File: config.mk
export PLATFORM = asap7
export DESIGN_NAME = uart_tx_arbiter
export DESIGN_NICKNAME = d
export VERILOG_FILES = /design/src/rtl/uart_tx_arbiter.sv
export SDC_FILE = /design/constraint.sdc
export NUM_CORES = 1
export LEC_CHECK = 0
export ABC_AREA = 1
export BUFFER_PORTS_ARGS = -buffer_cell BUFx2_ASAP7_75t_R
export CAP_MARGIN = 20
export CORE_MARGIN = 2
export CORE_UTILIZATION = 25
export CORNER = TC
export CTS_CLUSTER_SIZE = 24
export DETAILED_ROUTE_END_ITERATION = 16
export GPL_TIMING_DRIVEN = 0
export HOLD_SLACK_MARGIN = 3.0
export PLACE_DENSITY_LB_ADDON = 0.15
export REMOVE_ABC_BUFFERS = 1
export SLEW_MARGIN = 20
export SYNTH_ARGS = -nofsm -noshare
export SYNTH_HDL_FRONTEND = slang
export SYNTH_SLANG_ARGS = --single-unit
File: constraint.sdc
# times in ps, capacitances in fF
create_clock -name Clock -period 350 [get_ports Clock]
set_clock_uncertainty 10 [all_clocks]
set_input_delay 35 -clock Clock [delete_from_list [all_inputs] [get_ports Clock]]
set_output_delay 35 -clock Clock [all_outputs]
set_load 0.5 [all_outputs]
File: src/rtl/uart_tx_arbiter.sv
// uart_tx_arbiter
//
// Shares one UART transmit byte channel between two packet-oriented
// requesters (0 = CPU store path, 1 = message engine). A granted requester
// keeps the channel until it sends a byte flagged Last or until MAX_BURST
// bytes have gone through, so packets from different sources never
// interleave. Ties in IDLE are broken round-robin against the most recent
// grant holder. A one-entry registered stage drives the UART, so requester
// data never reaches the UART pins combinationally.
//
// Ports:
//   Clock            system clock, all state changes on posedge
//   Reset            synchronous, active-high reset
//   Req0Data/Valid/Last, Req0Ready   requester 0 byte handshake
//   Req1Data/Valid/Last, Req1Ready   requester 1 byte handshake
//   UartDataIn/UartDataInValid       byte presented to the UART
//   UartDataInReady                  UART accepts the presented byte
//   Busy             high while a requester holds the lock
//   Owner            lock holder while locked, else most recent grant holder
//
// Parameter:
//   MAX_BURST        bytes per grant before a forced release (2..255)

module uart_tx_arbiter #(
  parameter int unsigned MAX_BURST = 16
) (
  input  logic       Clock,
  input  logic       Reset,
  input  logic [7:0] Req0Data,
  input  logic       Req0Valid,
  input  logic       Req0Last,
  output logic       Req0Ready,
  input  logic [7:0] Req1Data,
  input  logic       Req1Valid,
  input  logic       Req1Last,
  output logic       Req1Ready,
  output logic [7:0] UartDataIn,
  output logic       UartDataInValid,
  input  logic       UartDataInReady,
  output logic       Busy,
  output logic       Owner
);

  typedef enum logic {
    IDLE   = 1'b0,
    LOCKED = 1'b1
  } state_t;

  state_t     state_reg;
  logic       owner_reg;
  logic       last_owner_reg;
  logic [7:0] cnt_reg;
  logic [7:0] out_data_reg;
  logic       out_valid_reg;
  logic       busy_reg;
  logic       owner_out_reg;

  // Requester inputs gathered into arrays so the selection logic is
  // written once for both sides.
  logic [7:0] req_data [2];
  logic [1:0] req_valid;
  logic [1:0] req_last;
  logic [1:0] req_ready;

  assign req_data[0]  = Req0Data;
  assign req_data[1]  = Req1Data;
  assign req_valid    = {Req1Valid, Req0Valid};
  assign req_last     = {Req1Last, Req0Last};
  assign Req0Ready    = req_ready[0];
  assign Req1Ready    = req_ready[1];

  logic       stage_free;
  logic       candidate;
  logic       sel;
  logic       accept;
  logic [7:0] sel_data;
  logic       sel_last;
  logic [8:0] cnt_inc;
  logic       burst_done;

  // The stage can take a new byte when empty, or when the byte it holds
  // leaves for the UART in this same cycle.
  assign stage_free = !out_valid_reg || UartDataInReady;

  // IDLE candidate: the single valid requester, or on a tie the one that
  // did not hold the most recent grant. With nobody valid the value is
  // irrelevant because no transfer can happen.
  always_comb begin
    candidate = req_valid[1];
    if (req_valid == 2'b11) begin
      candidate = !last_owner_reg;
    end
  end

  // While locked only the owner may be served.
  assign sel = (state_reg == LOCKED) ? owner_reg : candidate;

  genvar gi;
  generate
    for (gi = 0; gi < 2; gi++) begin : g_ready
      assign req_ready[gi] = !Reset && stage_free && (sel == 1'(gi));
    end
  endgenerate

  assign sel_data   = req_data[sel];
  assign sel_last   = req_last[sel];
  assign accept     = req_valid[sel] && req_ready[sel];

  // Nine bits so the comparison stays exact for MAX_BURST up to 255.
  assign cnt_inc    = {1'b0, cnt_reg} + 9'd1;
  assign burst_done = (cnt_inc == 9'(MAX_BURST));

  always_ff @(posedge Clock) begin
    if (Reset) begin
      state_reg      <= IDLE;
      owner_reg      <= 1'b1;
      last_owner_reg <= 1'b1;
      cnt_reg        <= 8'd0;
      out_data_reg   <= 8'h00;
      out_valid_reg  <= 1'b0;
      busy_reg       <= 1'b0;
      owner_out_reg  <= 1'b1;
    end else begin
      // Output stage: a newly accepted byte replaces whatever was held
      // (the held byte is leaving this cycle whenever accept is possible).
      if (accept) begin
        out_data_reg  <= sel_data;
        out_valid_reg <= 1'b1;
      end else if (UartDataInReady) begin
        out_valid_reg <= 1'b0;
      end

      case (state_reg)
        IDLE: begin
          if (accept) begin
            if (sel_last || (MAX_BURST == 1)) begin
              // Single-byte packet: grant starts and ends in one cycle.
              last_owner_reg <= sel;
              owner_out_reg  <= sel;
            end else begin
              state_reg     <= LOCKED;
              owner_reg     <= sel;
              cnt_reg       <= 8'd1;
              busy_reg      <= 1'b1;
              owner_out_reg <= sel;
            end
          end
        end

        LOCKED: begin
          // Owner dropping Valid just stalls here; the lock is kept.
          if (accept) begin
            if (sel_last || burst_done) begin
              state_reg      <= IDLE;
              last_owner_reg <= owner_reg;
              cnt_reg        <= 8'd0;
              busy_reg       <= 1'b0;
              owner_out_reg  <= owner_reg;
            end else begin
              cnt_reg <= cnt_inc[7:0];
            end
          end
        end

        default: begin
          state_reg <= IDLE;
        end
      endcase
    end
  end

  assign UartDataIn      = out_data_reg;
  assign UartDataInValid = out_valid_reg;
  assign Busy            = busy_reg;
  assign Owner           = owner_out_reg;

endmodule

==> results of run 1 <==
==> cells in the mapped netlist, drive strengths merged <==
cell type	count	area share, %
AO21	13	5.6
NOR2	21	9.9
NAND2	23	10
DFFHQN	22	31
AOI21	8	4.6
AND3	2	0.86
OAI21	9	5.1
OA21	21	11
INV	28	6.2
OR3	1	0.43
NOR3	2	1.6
AND4	1	0.50
AND2	11	5.0
NAND3	2	1.6
XNOR2	2	1.6
BUF	6	2.9
OR2	1	0.43
XOR2	2	1.6
==> worst max-delay path: cells and delay by family (launching register included) <==
family | cells | cell delay (ps)
AND/OR/NAND/NOR | 5 | 95
flip-flops | 1 | 79
AO/OA/AOI/OAI | 2 | 50
buffers and inverters | 2 | 50
XOR/XNOR | 1 | 30
==> cells by family after synthesis <==
family	share of synthesized area [%]
simple gates	30.4
compound gates	25.9
buf+inv	9.08
flops	31.5
xor+xnor	3.22
==> per-layer routing <==
metal	global-route usage, %	part of all wire, %	vias up	wire length (um)
M2	7.09	42	764	188
M5	1.72	7.4	0	33
M1	-	-	644	-
M7	0	0	-	0
M4	1.30	5.4	29	24
M3	6.46	45	50	201
M6	0	0	0	0
==> placed cells by master (no fill, tap or decap), types with 3 or more instances in the layout <==
| cell type | instances |
|---|---|
| AND2x2 | 10 |
| AOI21x1 | 8 |
| NOR2x2 | 3 |
| OA21x2 | 21 |
| BUFx2 | 41 |
| OAI21x1 | 9 |
| NAND2x1 | 22 |
| NOR2x1 | 18 |
| AO21x1 | 12 |
| INVx1 | 27 |
| BUFx3 | 12 |
| DFFHQNx1 | 21 |
==> repair_timing <==
item | 4_1_cts | 5_1_grt
hold endpoints to repair | 3 | 0
gates resized for setup | 1 | 0
endpoints found under the setup margin | 21 | 1
setup buffers | 8 | 4
hold buffers | 3 | 0
pin swaps | 2 | 1
==> layout make-up <==
cell class	instances	area, um^2	area share [%]
timing repair buffer	50	3.82	14.8
inverter	28	1.27	4.93
multi-input combinational	119	12.1	47.1
sequential	22	6.43	25.0
tap	64	1.87	7.25
clock buffer	3	0.219	0.850
==> power groups by stage <==
stage	clock network [W]	registers, W	logic (W)
after floorplan	0	0.0000954	0.0000604
after global placement	0	0.0000960	0.0000801
after detailed placement	0	0.0000960	0.0000799
after CTS	0.0000332	0.0000919	0.0000906
after global routing	0.0000351	0.0000922	0.0000978
final	0.0000320	0.0000918	0.0000918
==> through the flow <==
step	power (W)	utilization, %	hold slack (ps)	TNS (ps)
6_report	0.000216	33.2	11.0	0
5_1_grt	0.000225	33.2	8.61	0
4_1_cts	0.000216	32.8	9.84	0
3_5_place_dp	0.000176	31.3	42.9	-643
3_3_place_gp	0.000176	31.3	42.1	-673
2_1_floorplan	0.000156	-	19.7	-78.1
==> how the worst min path moves through the flow <==
stage | end | depth (start not counted)
after floorplan | cnt_reg[3] | 1
after global placement | Busy | 1
after detailed placement | Busy | 1
after CTS | UartDataIn[3] | 3
after global routing | UartDataIn[6] | 3
final | UartDataIn[2] | 3
==> impl_metrics.csv, run 1 <==
group,metric,value,unit
run_status,status,"complete, no violations",
timing,grt_setup_unrepaired,"false",
finish,insertedDiodeCount,0,
synth,ys_ff_latch,22,
die,start_util,26.3,%
finish,fin_cells,286,
setup_path,worstSetupPathType,"register to register",
die,core-area,77.4,um^2
timing,worstMarginPinSlew,142,ps
finish,nets,247,
clocking,clkLatencyLatePin,49,ps
synth,yosys_warnings,1,
place,place.gp.congestion,0.522,
timing,setup_ws,20.8,ps
timing,max_slew_margin,55.7,%
power,p_switching,0.0000744,W
setup_path,timing.critical_path.to,"cnt_reg[4]",
route,firstDrtPassIters,2,
setup_path,crit_start,"state_reg",
place,numPlacedInstances,268,
setup_path,path_cells,"BUFx3 > AND2x4 > AOI21x1 > NAND2x1 > AOI21x1 > INVx4 > NOR2x2 > NAND2x1 > XNOR2x2 > NOR2x1",
timing,setup_viol,0,
power,clock_power_share,14.8,%
route,wirelength,447,um
synth,syn_area_per_cell,0.117,um^2
finish,syn_to_final_growth,26.2,%
route,drc,0,
timing,post-route-min-period,329,ps
global_routing,grt_pass1_vias,1497,
die,die_h,13.0,um
global_routing,grt_overflow_total,0,
route,wl_per_cell,1.56,um
setup_path,arrival,357,ps
route,routed-via-count,1487,
setup_path,worstPathRequired,378,ps
global_routing,grt_usage,3.38,%
finish,fillCellCount,410,
setup_path,r2r-end,"cnt_reg[4]",
power,p_int,0.000141,W
clocking,htree_num_levels,1,
setup_path,slowest_delay,79,ps
timing,hold_viol,0,
die,rows,32,
place,post-place-ws,-75.4,ps
global_routing,grt_pass1_wl,725,um
die,ios,36,
timing,final_max_slew_viol_count,0,
synth,syn_area,20.4,um^2
setup_path,r2r_slack,21,ps
power,ir_drop,0.00152,V
die,dieWidth,13.0,um
setup_path,r2r_start,"state_reg",
place,dp_hpwl,338,um
clocking,cts.sinks,22,
synth,yosysSeqAreaShare,31.5,%
run,drv_cap,0,
power,leakagePower,22.3,nW
timing,fmaxAchievable,3.04,GHz
setup_path,critPathLaunchType,"register",
setup_path,path_max_fanout,11,
clocking,ctsLongestPathBuffers,2,
route,drt_iter0_markers,39,
place,numPortBuffers,35,
clocking,cts_buffers,3,
die,dieArea,170,um^2
power,switching_share,34.5,%
finish,fin_area,25.7,um^2
power,power_frac_seq,42.6,%
power,pwr-share-comb,42.6,%
setup_path,cp-end-kind,"register",
route,via_per_inst,5.20,
setup_path,reg2reg_depth,10,
clocking,cts_tree,"built",
route,drtAntennaViolNets,0,
synth,yosysUniqueCellTypes,25,
hold_path,hold_class,"primary input to register",
clocking,path_clk_slew,38,ps
power,p_per_area,8380,nW/um^2
place,placed_area,24.2,um^2
timing,post-route-period-util,94.1,%
synth,syn-instance-count,175,
setup_path,crit_slowest_cell,"DFFHQNx2",
clocking,clock-root-buffer,"BUFx2",
global_routing,grt_max_degree,17,
finish,drive_gt1_share,43.2,%
hold_path,hp-start,"Req0Data[2]",
No activity file was read; power rests on OpenSTA's default activity.
==> run 2, diff against run 1 <==
--- a/config.mk
+++ b/config.mk
@@ -5,7 +5,7 @@
 export SDC_FILE = /design/constraint.sdc
 export NUM_CORES = 1
 export LEC_CHECK = 0
-export ABC_AREA = 1
+export ABC_AREA = 0
 export BUFFER_PORTS_ARGS = -buffer_cell BUFx2_ASAP7_75t_R
 export CAP_MARGIN = 20
 export CORE_MARGIN = 2
==> run 2 against run 1 <==
  * Wire length decreased by 2.2%
  * Sequential power up 8.3%
  * First-iteration DRC count unchanged
  * Non-clock buffer count down 9
  * Global-route usage shrank 0.067 points
  * Critical endpoint is now Req0Ready
  * Final area is 10% lower
  * Worst setup slack lost 4.5 ps
  * Via count is 3.4% lower
==> impl_metrics.csv, run 2 <==
group,metric,value,unit
finish,syn_to_final_growth,24.3,%
power,leakagePower,19.3,nW
setup_path,cp-end-kind,"output port",
global_routing,grt_pass1_wl,693,um
clocking,cts_resized,0,
route,firstDrtPassIters,4,
synth,synth-compound-area-share,20.5,%
power,power_frac_seq,43.1,%
place,placed_area,22.3,um^2
route,dr_wl_m4,32,um
timing,hold_viol,0,
synth,ys_ff_latch,22,
synth,syn-instance-count,156,
synth,synth_xor_area_share,0.865,%
synth,synthTopCellsByCount,"DFFHQNx1, INVx1, AND2x2, OR3x1, OA211x2",
clocking,path_clk_slew,39,ps
timing,fin_setup_tns,0,ps
finish,layout.cells.most_common,"BUFx2",
route,wirelength,437,um
finish,drive_gt1_share,49.0,%
die,start_util,25.9,%
finish,multi_input_area,10.5,um^2
timing,fmaxAchievable,3.00,GHz
synth,synth_fa_ha_area_share,0,%
finish,nets,219,
route,top_layer_used,"M5",
die,rows,31,
global_routing,grt_pass1_vias,1385,
route,drt_iter0_markers,39,
power,p_int,0.000151,W
setup_path,path_max_fanout,11,
clocking,clkLatencyLatePin,49,ps
place,numPortBuffers,35,
timing,post-route-min-period,334,ps
route,drtAntennaViolNets,0,
synth,netlist.top_cell.by_area,"DFFHQNx1",
route,wl_m3,191,um
place,place.gp.congestion,0.510,
route,routed-via-count,1437,
setup_path,worstPathRequired,305,ps
power,p_per_area,10000,nW/um^2
route,via_per_inst,5.61,
die,die_h,12.6,um
route,drc,0,
clocking,clock-root-buffer,"BUFx2",
global_routing,grt_usage,3.32,%
finish,ff_latch_area,6.42,um^2
run,drv_cap,0,
die,core-area,71.4,um^2
synth,ys_top_cells_by_area,"DFFHQNx1, AND2x2, OA211x2, OR3x1, INVx1",
setup_path,worstSetupPathType,"register to output port",
place,numPlacedInstances,247,
power,pwr-share-comb,42.9,%
synth,syn_area_per_cell,0.119,um^2
timing,worstMarginPinSlew,115,ps
synth,async_flop_share,0,%
hold_path,hold_class,"primary input to register",
route,wl_per_cell,1.71,um
synth,yosysSeqAreaShare,34.6,%
synth,yosys_warnings,1,
finish,fillCellCount,360,
setup_path,critPathLaunchType,"register",
die,ios,36,
synth,synth-main-ff-cell,"DFFHQNx1",
timing,grt_setup_unrepaired,"false",
synth,synth_comb_area_leader,"simple AND/OR/NAND/NOR gates",
die,dieArea,159,um^2
finish,utilization,32.3,%
timing,setup_viol,0,
run_status,status,"complete, no violations",
clocking,htree_num_levels,1,
die,dieWidth,12.6,um
clocking,cts_buffers,3,
clocking,ctsLongestPathBuffers,2,
place,dp_hpwl,335,um
power,switching_share,34.5,%
finish,insertedDiodeCount,0,
power,p_switching,0.0000797,W
global_routing,grt_overflow_total,0,
global_routing,grt_max_degree,20,
synth,synth-simple-area-share,35.3,%
synth,syn_area,18.5,um^2
power,finalPower,0.000231,W
timing,max_slew_margin,64.0,%
timing,post-route-period-util,95.3,%
clocking,cts_tree,"built",
finish,most-common-layout-cells,"BUFx2, DFFHQNx1, INVx1",
clocking,cts.sinks,22,
setup_path,arrival,289,ps
finish,fin_cells,256,
timing,final_max_slew_viol_count,0,
synth,synth.top_cell.area_share,34.6,%
synth,yosysUniqueCellTypes,26,
power,clock_power_share,14.0,%
finish,fin_area,23.0,um^2
power,ir_drop,0.00186,V
route,drt-m2-wl,187,um
[run 2: what timing repair did]
item,4_1_cts,5_1_grt
endpoints found under the hold margin,2,0
setup buffers,0,4
endpoints found under the setup margin,0,2
hold buffers,2,0
[run 2: area by class of cell]
cell class / count / share of cell area, %
Clock buffer: 3 / 0.949
Inverter: 23 / 4.49
Multi-Input combinational cell: 105 / 45.6
Sequential cell: 22 / 27.8
Tap cell: 62 / 7.85
Timing Repair Buffer: 41 / 13.2
[run 2: per-layer routing]
metal / track usage [%] / vias up
M5: 1.31 / 0
M2: 7.21 / 737
M7: 0 / -
M3: 6.10 / 74
M1: - / 602
M4: 1.62 / 24
M6: 0 / 0
[run 2: logic make-up (layout without fill, tap and decap cells)]
| logic type | Yosys count | in the layout |
|---|---|---|
| and+or+nand+nor | 71 | 71 |
| AOI/OAI and AO/OA | 33 | 33 |
| buffers and inverters | 29 | 67 |
| DFF | 22 | 22 |
| xor gates and xnor gates | 1 | 1 |
[run 2: worst max-delay path: stages (launching register included)]
cell      delay (ps)
DFFHQNx1          82
OA211x2           63
NOR2x1            44
AND2x2            31
BUFx2             18
[run 2: final timing paths]
| check | startpoint | to | slack [ps] | depth (start not counted) |
|---|---|---|---|---|
| hold / removal | UartDataInReady | UartDataInValid | 7 | 3 |
| setup reg to reg | owner_reg | cnt_reg[3] | 36 | 6 |
| setup / recovery | state_reg | Req0Ready | 16 | 4 |
| hold reg to reg | cnt_reg[2] | cnt_reg[2] | 58 | 2 |
[run 2: power groups by stage]
| stage | sequential, W | combinational [W] | clock [W] |
|---|---|---|---|
| floorplan | 0.000102 | 0.0000744 | 0 |
| global placement | 0.000103 | 0.0000967 | 0 |
| detailed placement | 0.000103 | 0.0000974 | 0 |
| CTS | 0.0000994 | 0.0000982 | 0.0000335 |
| global route | 0.000100 | 0.000106 | 0.0000345 |
| finish | 0.0000994 | 0.0000990 | 0.0000322 |
[run 2: metrics by stage]
stage,hold slack [ps],worst slack [ps]
after floorplan,19.7,33.4
after global placement,46.5,7.59
after detailed placement,46.0,5.13
after CTS,5.65,4.40
after global routing,5.34,2.67
final,7.47,16.3
==> run 3, diff against run 2 <==
--- a/config.mk
+++ b/config.mk
@@ -8,6 +8,7 @@
 export ABC_AREA = 0
 export BUFFER_PORTS_ARGS = -buffer_cell BUFx2_ASAP7_75t_R
 export CAP_MARGIN = 20
+export CORE_ASPECT_RATIO = 0.6
 export CORE_MARGIN = 2
 export CORE_UTILIZATION = 25
 export CORNER = TC
==> run 3 against run 2 <==
  * Fmax up 0.66%
  * Combinational power hardly changed
  * Clock-buffer cell count grew 1
  * Hold slack worse by 0.64 ps
  * Utilization fell by 0.40 points
  * Via count increased by 1.5%
  * Clock power increased by 40%
  * Sequential power barely moved
  * Total power up 5.8%
==> impl_metrics.csv, run 3 (same netlist as run 2, synthesis figures left out) <==
group,metric,value,unit
route,drtAntennaViolNets,0,
place,dp_hpwl,357,um
setup_path,reg2reg_depth,5,
timing,fin_setup_tns,0,ps
setup_path,critPathTopFamily,"flip-flops",
die,start_util,26.0,%
route,drt_iter0_markers,25,
hold_path,hold_path_depth,3,
place,place.gp.congestion,0.501,
clocking,path_clk_slew,26,ps
timing,post-route-min-period,332,ps
route,drc,0,
finish,fin_area,22.7,um^2
hold_path,hp-start,"UartDataInReady",
finish,drive_gt1_share,49.0,%
hold_path,hold_class,"primary input to register",
clocking,clock-root-buffer,"BUFx4",
finish,most-common-layout-cells,"BUFx2, DFFHQNx1, INVx1",
route,wl_per_cell,1.86,um
setup_path,arrival,287,ps
route,firstDrtPassIters,2,
global_routing,grt_max_degree,20,
die,ios,36,
power,leakagePower,19.5,nW
clocking,cts_buffers,3,
die,die_h,10.7,um
setup_path,path_cells,"OA211x2 > NOR2x1 > AND2x2 > BUFx2",
timing,worstMarginPinSlew,115,ps
setup_path,r2r_slack,42,ps
route,via_per_inst,6.03,
global_routing,grt_pass1_wl,692,um
global_routing,grt_overflow_total,0,
timing,post-route-period-util,94.7,%
setup_path,cp-end-kind,"output port",
setup_path,slowest_delay,78,ps
power,finalPower,0.000244,W
finish,utilization,31.9,%
finish,ff_latch_area,6.42,um^2
timing,timing.hold.ws,6.83,ps
timing,setup_viol,0,
clocking,clkLatencyLatePin,54,ps
clocking,htree_num_levels,1,
place,placed_area,21.9,um^2
finish,nets,218,
die,core-area,71.4,um^2
place,numPortBuffers,35,
setup_path,critPathBufInv,1,
setup_path,crit_start,"state_reg",
setup_path,path_max_fanout,11,
clocking,cts.sinks,22,
global_routing,grt_pass1_vias,1381,
global_routing,grt_usage,3.34,%
timing,final_max_slew_viol_count,0,
die,dieWidth,15.1,um
setup_path,r2r_start,"state_reg",
power,ir_drop,0.00239,V
setup_path,crit_slowest_cell,"DFFHQNx1",
setup_path,worstSetupPathType,"register to output port",
setup_path,crit_cells,4,
clocking,cts_tree,"built",
finish,layout.cells.most_common,"BUFx2",
clocking,ctsLongestPathBuffers,2,
finish,multi_input_area,10.5,um^2
die,dieArea,161,um^2
finish,fillCellCount,336,
finish,syn_to_final_growth,22.7,%
setup_path,critPathLaunchType,"register",
run_status,status,"complete, no violations",
timing,grt_setup_unrepaired,"false",
run,drv_cap,0,
power,p_per_area,10700,nW/um^2
finish,insertedDiodeCount,0,
die,rows,24,
timing,hold_viol,0,
route,wirelength,449,um
route,routed-via-count,1459,
setup_path,worstPathRequired,305,ps
timing,max_slew_margin,64.0,%
timing,fmaxAchievable,3.02,GHz
==> run 3: changes by cell type in the layout (fill, tap and decap cells not counted) <==
cell    before  now
BUFx4        0    3
BUFx2       40   37
BUFx4f       0    1
BUFx3        4    3
==> run 3: cell type report <==
type                    instances  share of cell area [%]
multi-input cells             105                    46.2
flip-flops and latches         22                    28.2
repair buffers                 40                    13.0
well taps                      48                    6.15
inverters                      23                    4.55
clock buffers                   4                    1.86
==> run 3: worst paths after layout <==
path                      to
min reg2reg   last_owner_reg
min          UartDataInValid
max reg2reg       cnt_reg[3]
max                Req0Ready
==> run 3: metal layers <==
| metal | up-vias | global-route usage [%] | wire, um |
|---|---|---|---|
| M7 | - | 0 | 0 |
| M2 | 763 | 8.01 | 196 |
| M6 | 0 | 0 | 0 |
| M1 | 601 | - | - |
| M3 | 68 | 5.58 | 183 |
| M5 | 0 | 1.52 | 40 |
| M4 | 27 | 1.24 | 29 |
==> run 3: through the flow <==
step	worst slack, ps	cells
final	18.5	242
after global routing	8.12	242
after CTS	5.17	239
after detailed placement	6.27	233
after global placement	9.03	233
after floorplan	33.4	150
==> run 3: what timing repair did <==
action,in CTS,in global routing
resized for setup,0,0
setup buffers,0,3
setup endpoints to repair,0,1
endpoints found under the hold margin,2,0
hold buffers,2,0
==> run 3: worst register-to-register path, stage by stage (launching register included) <==
cell      delay, ps
DFFHQNx1         78
OA211x2          63
AND3x1           34
OR4x1            55
XOR2x2           40
AND2x2           19
==> run 3: report_power, final <==
part           internal (W)  switching, W  leakage (nW)
Combinational     0.0000504     0.0000488          14.1
Clock             0.0000208     0.0000241         0.495
Sequential        0.0000912    0.00000851          4.90
Total              0.000162     0.0000814          19.5
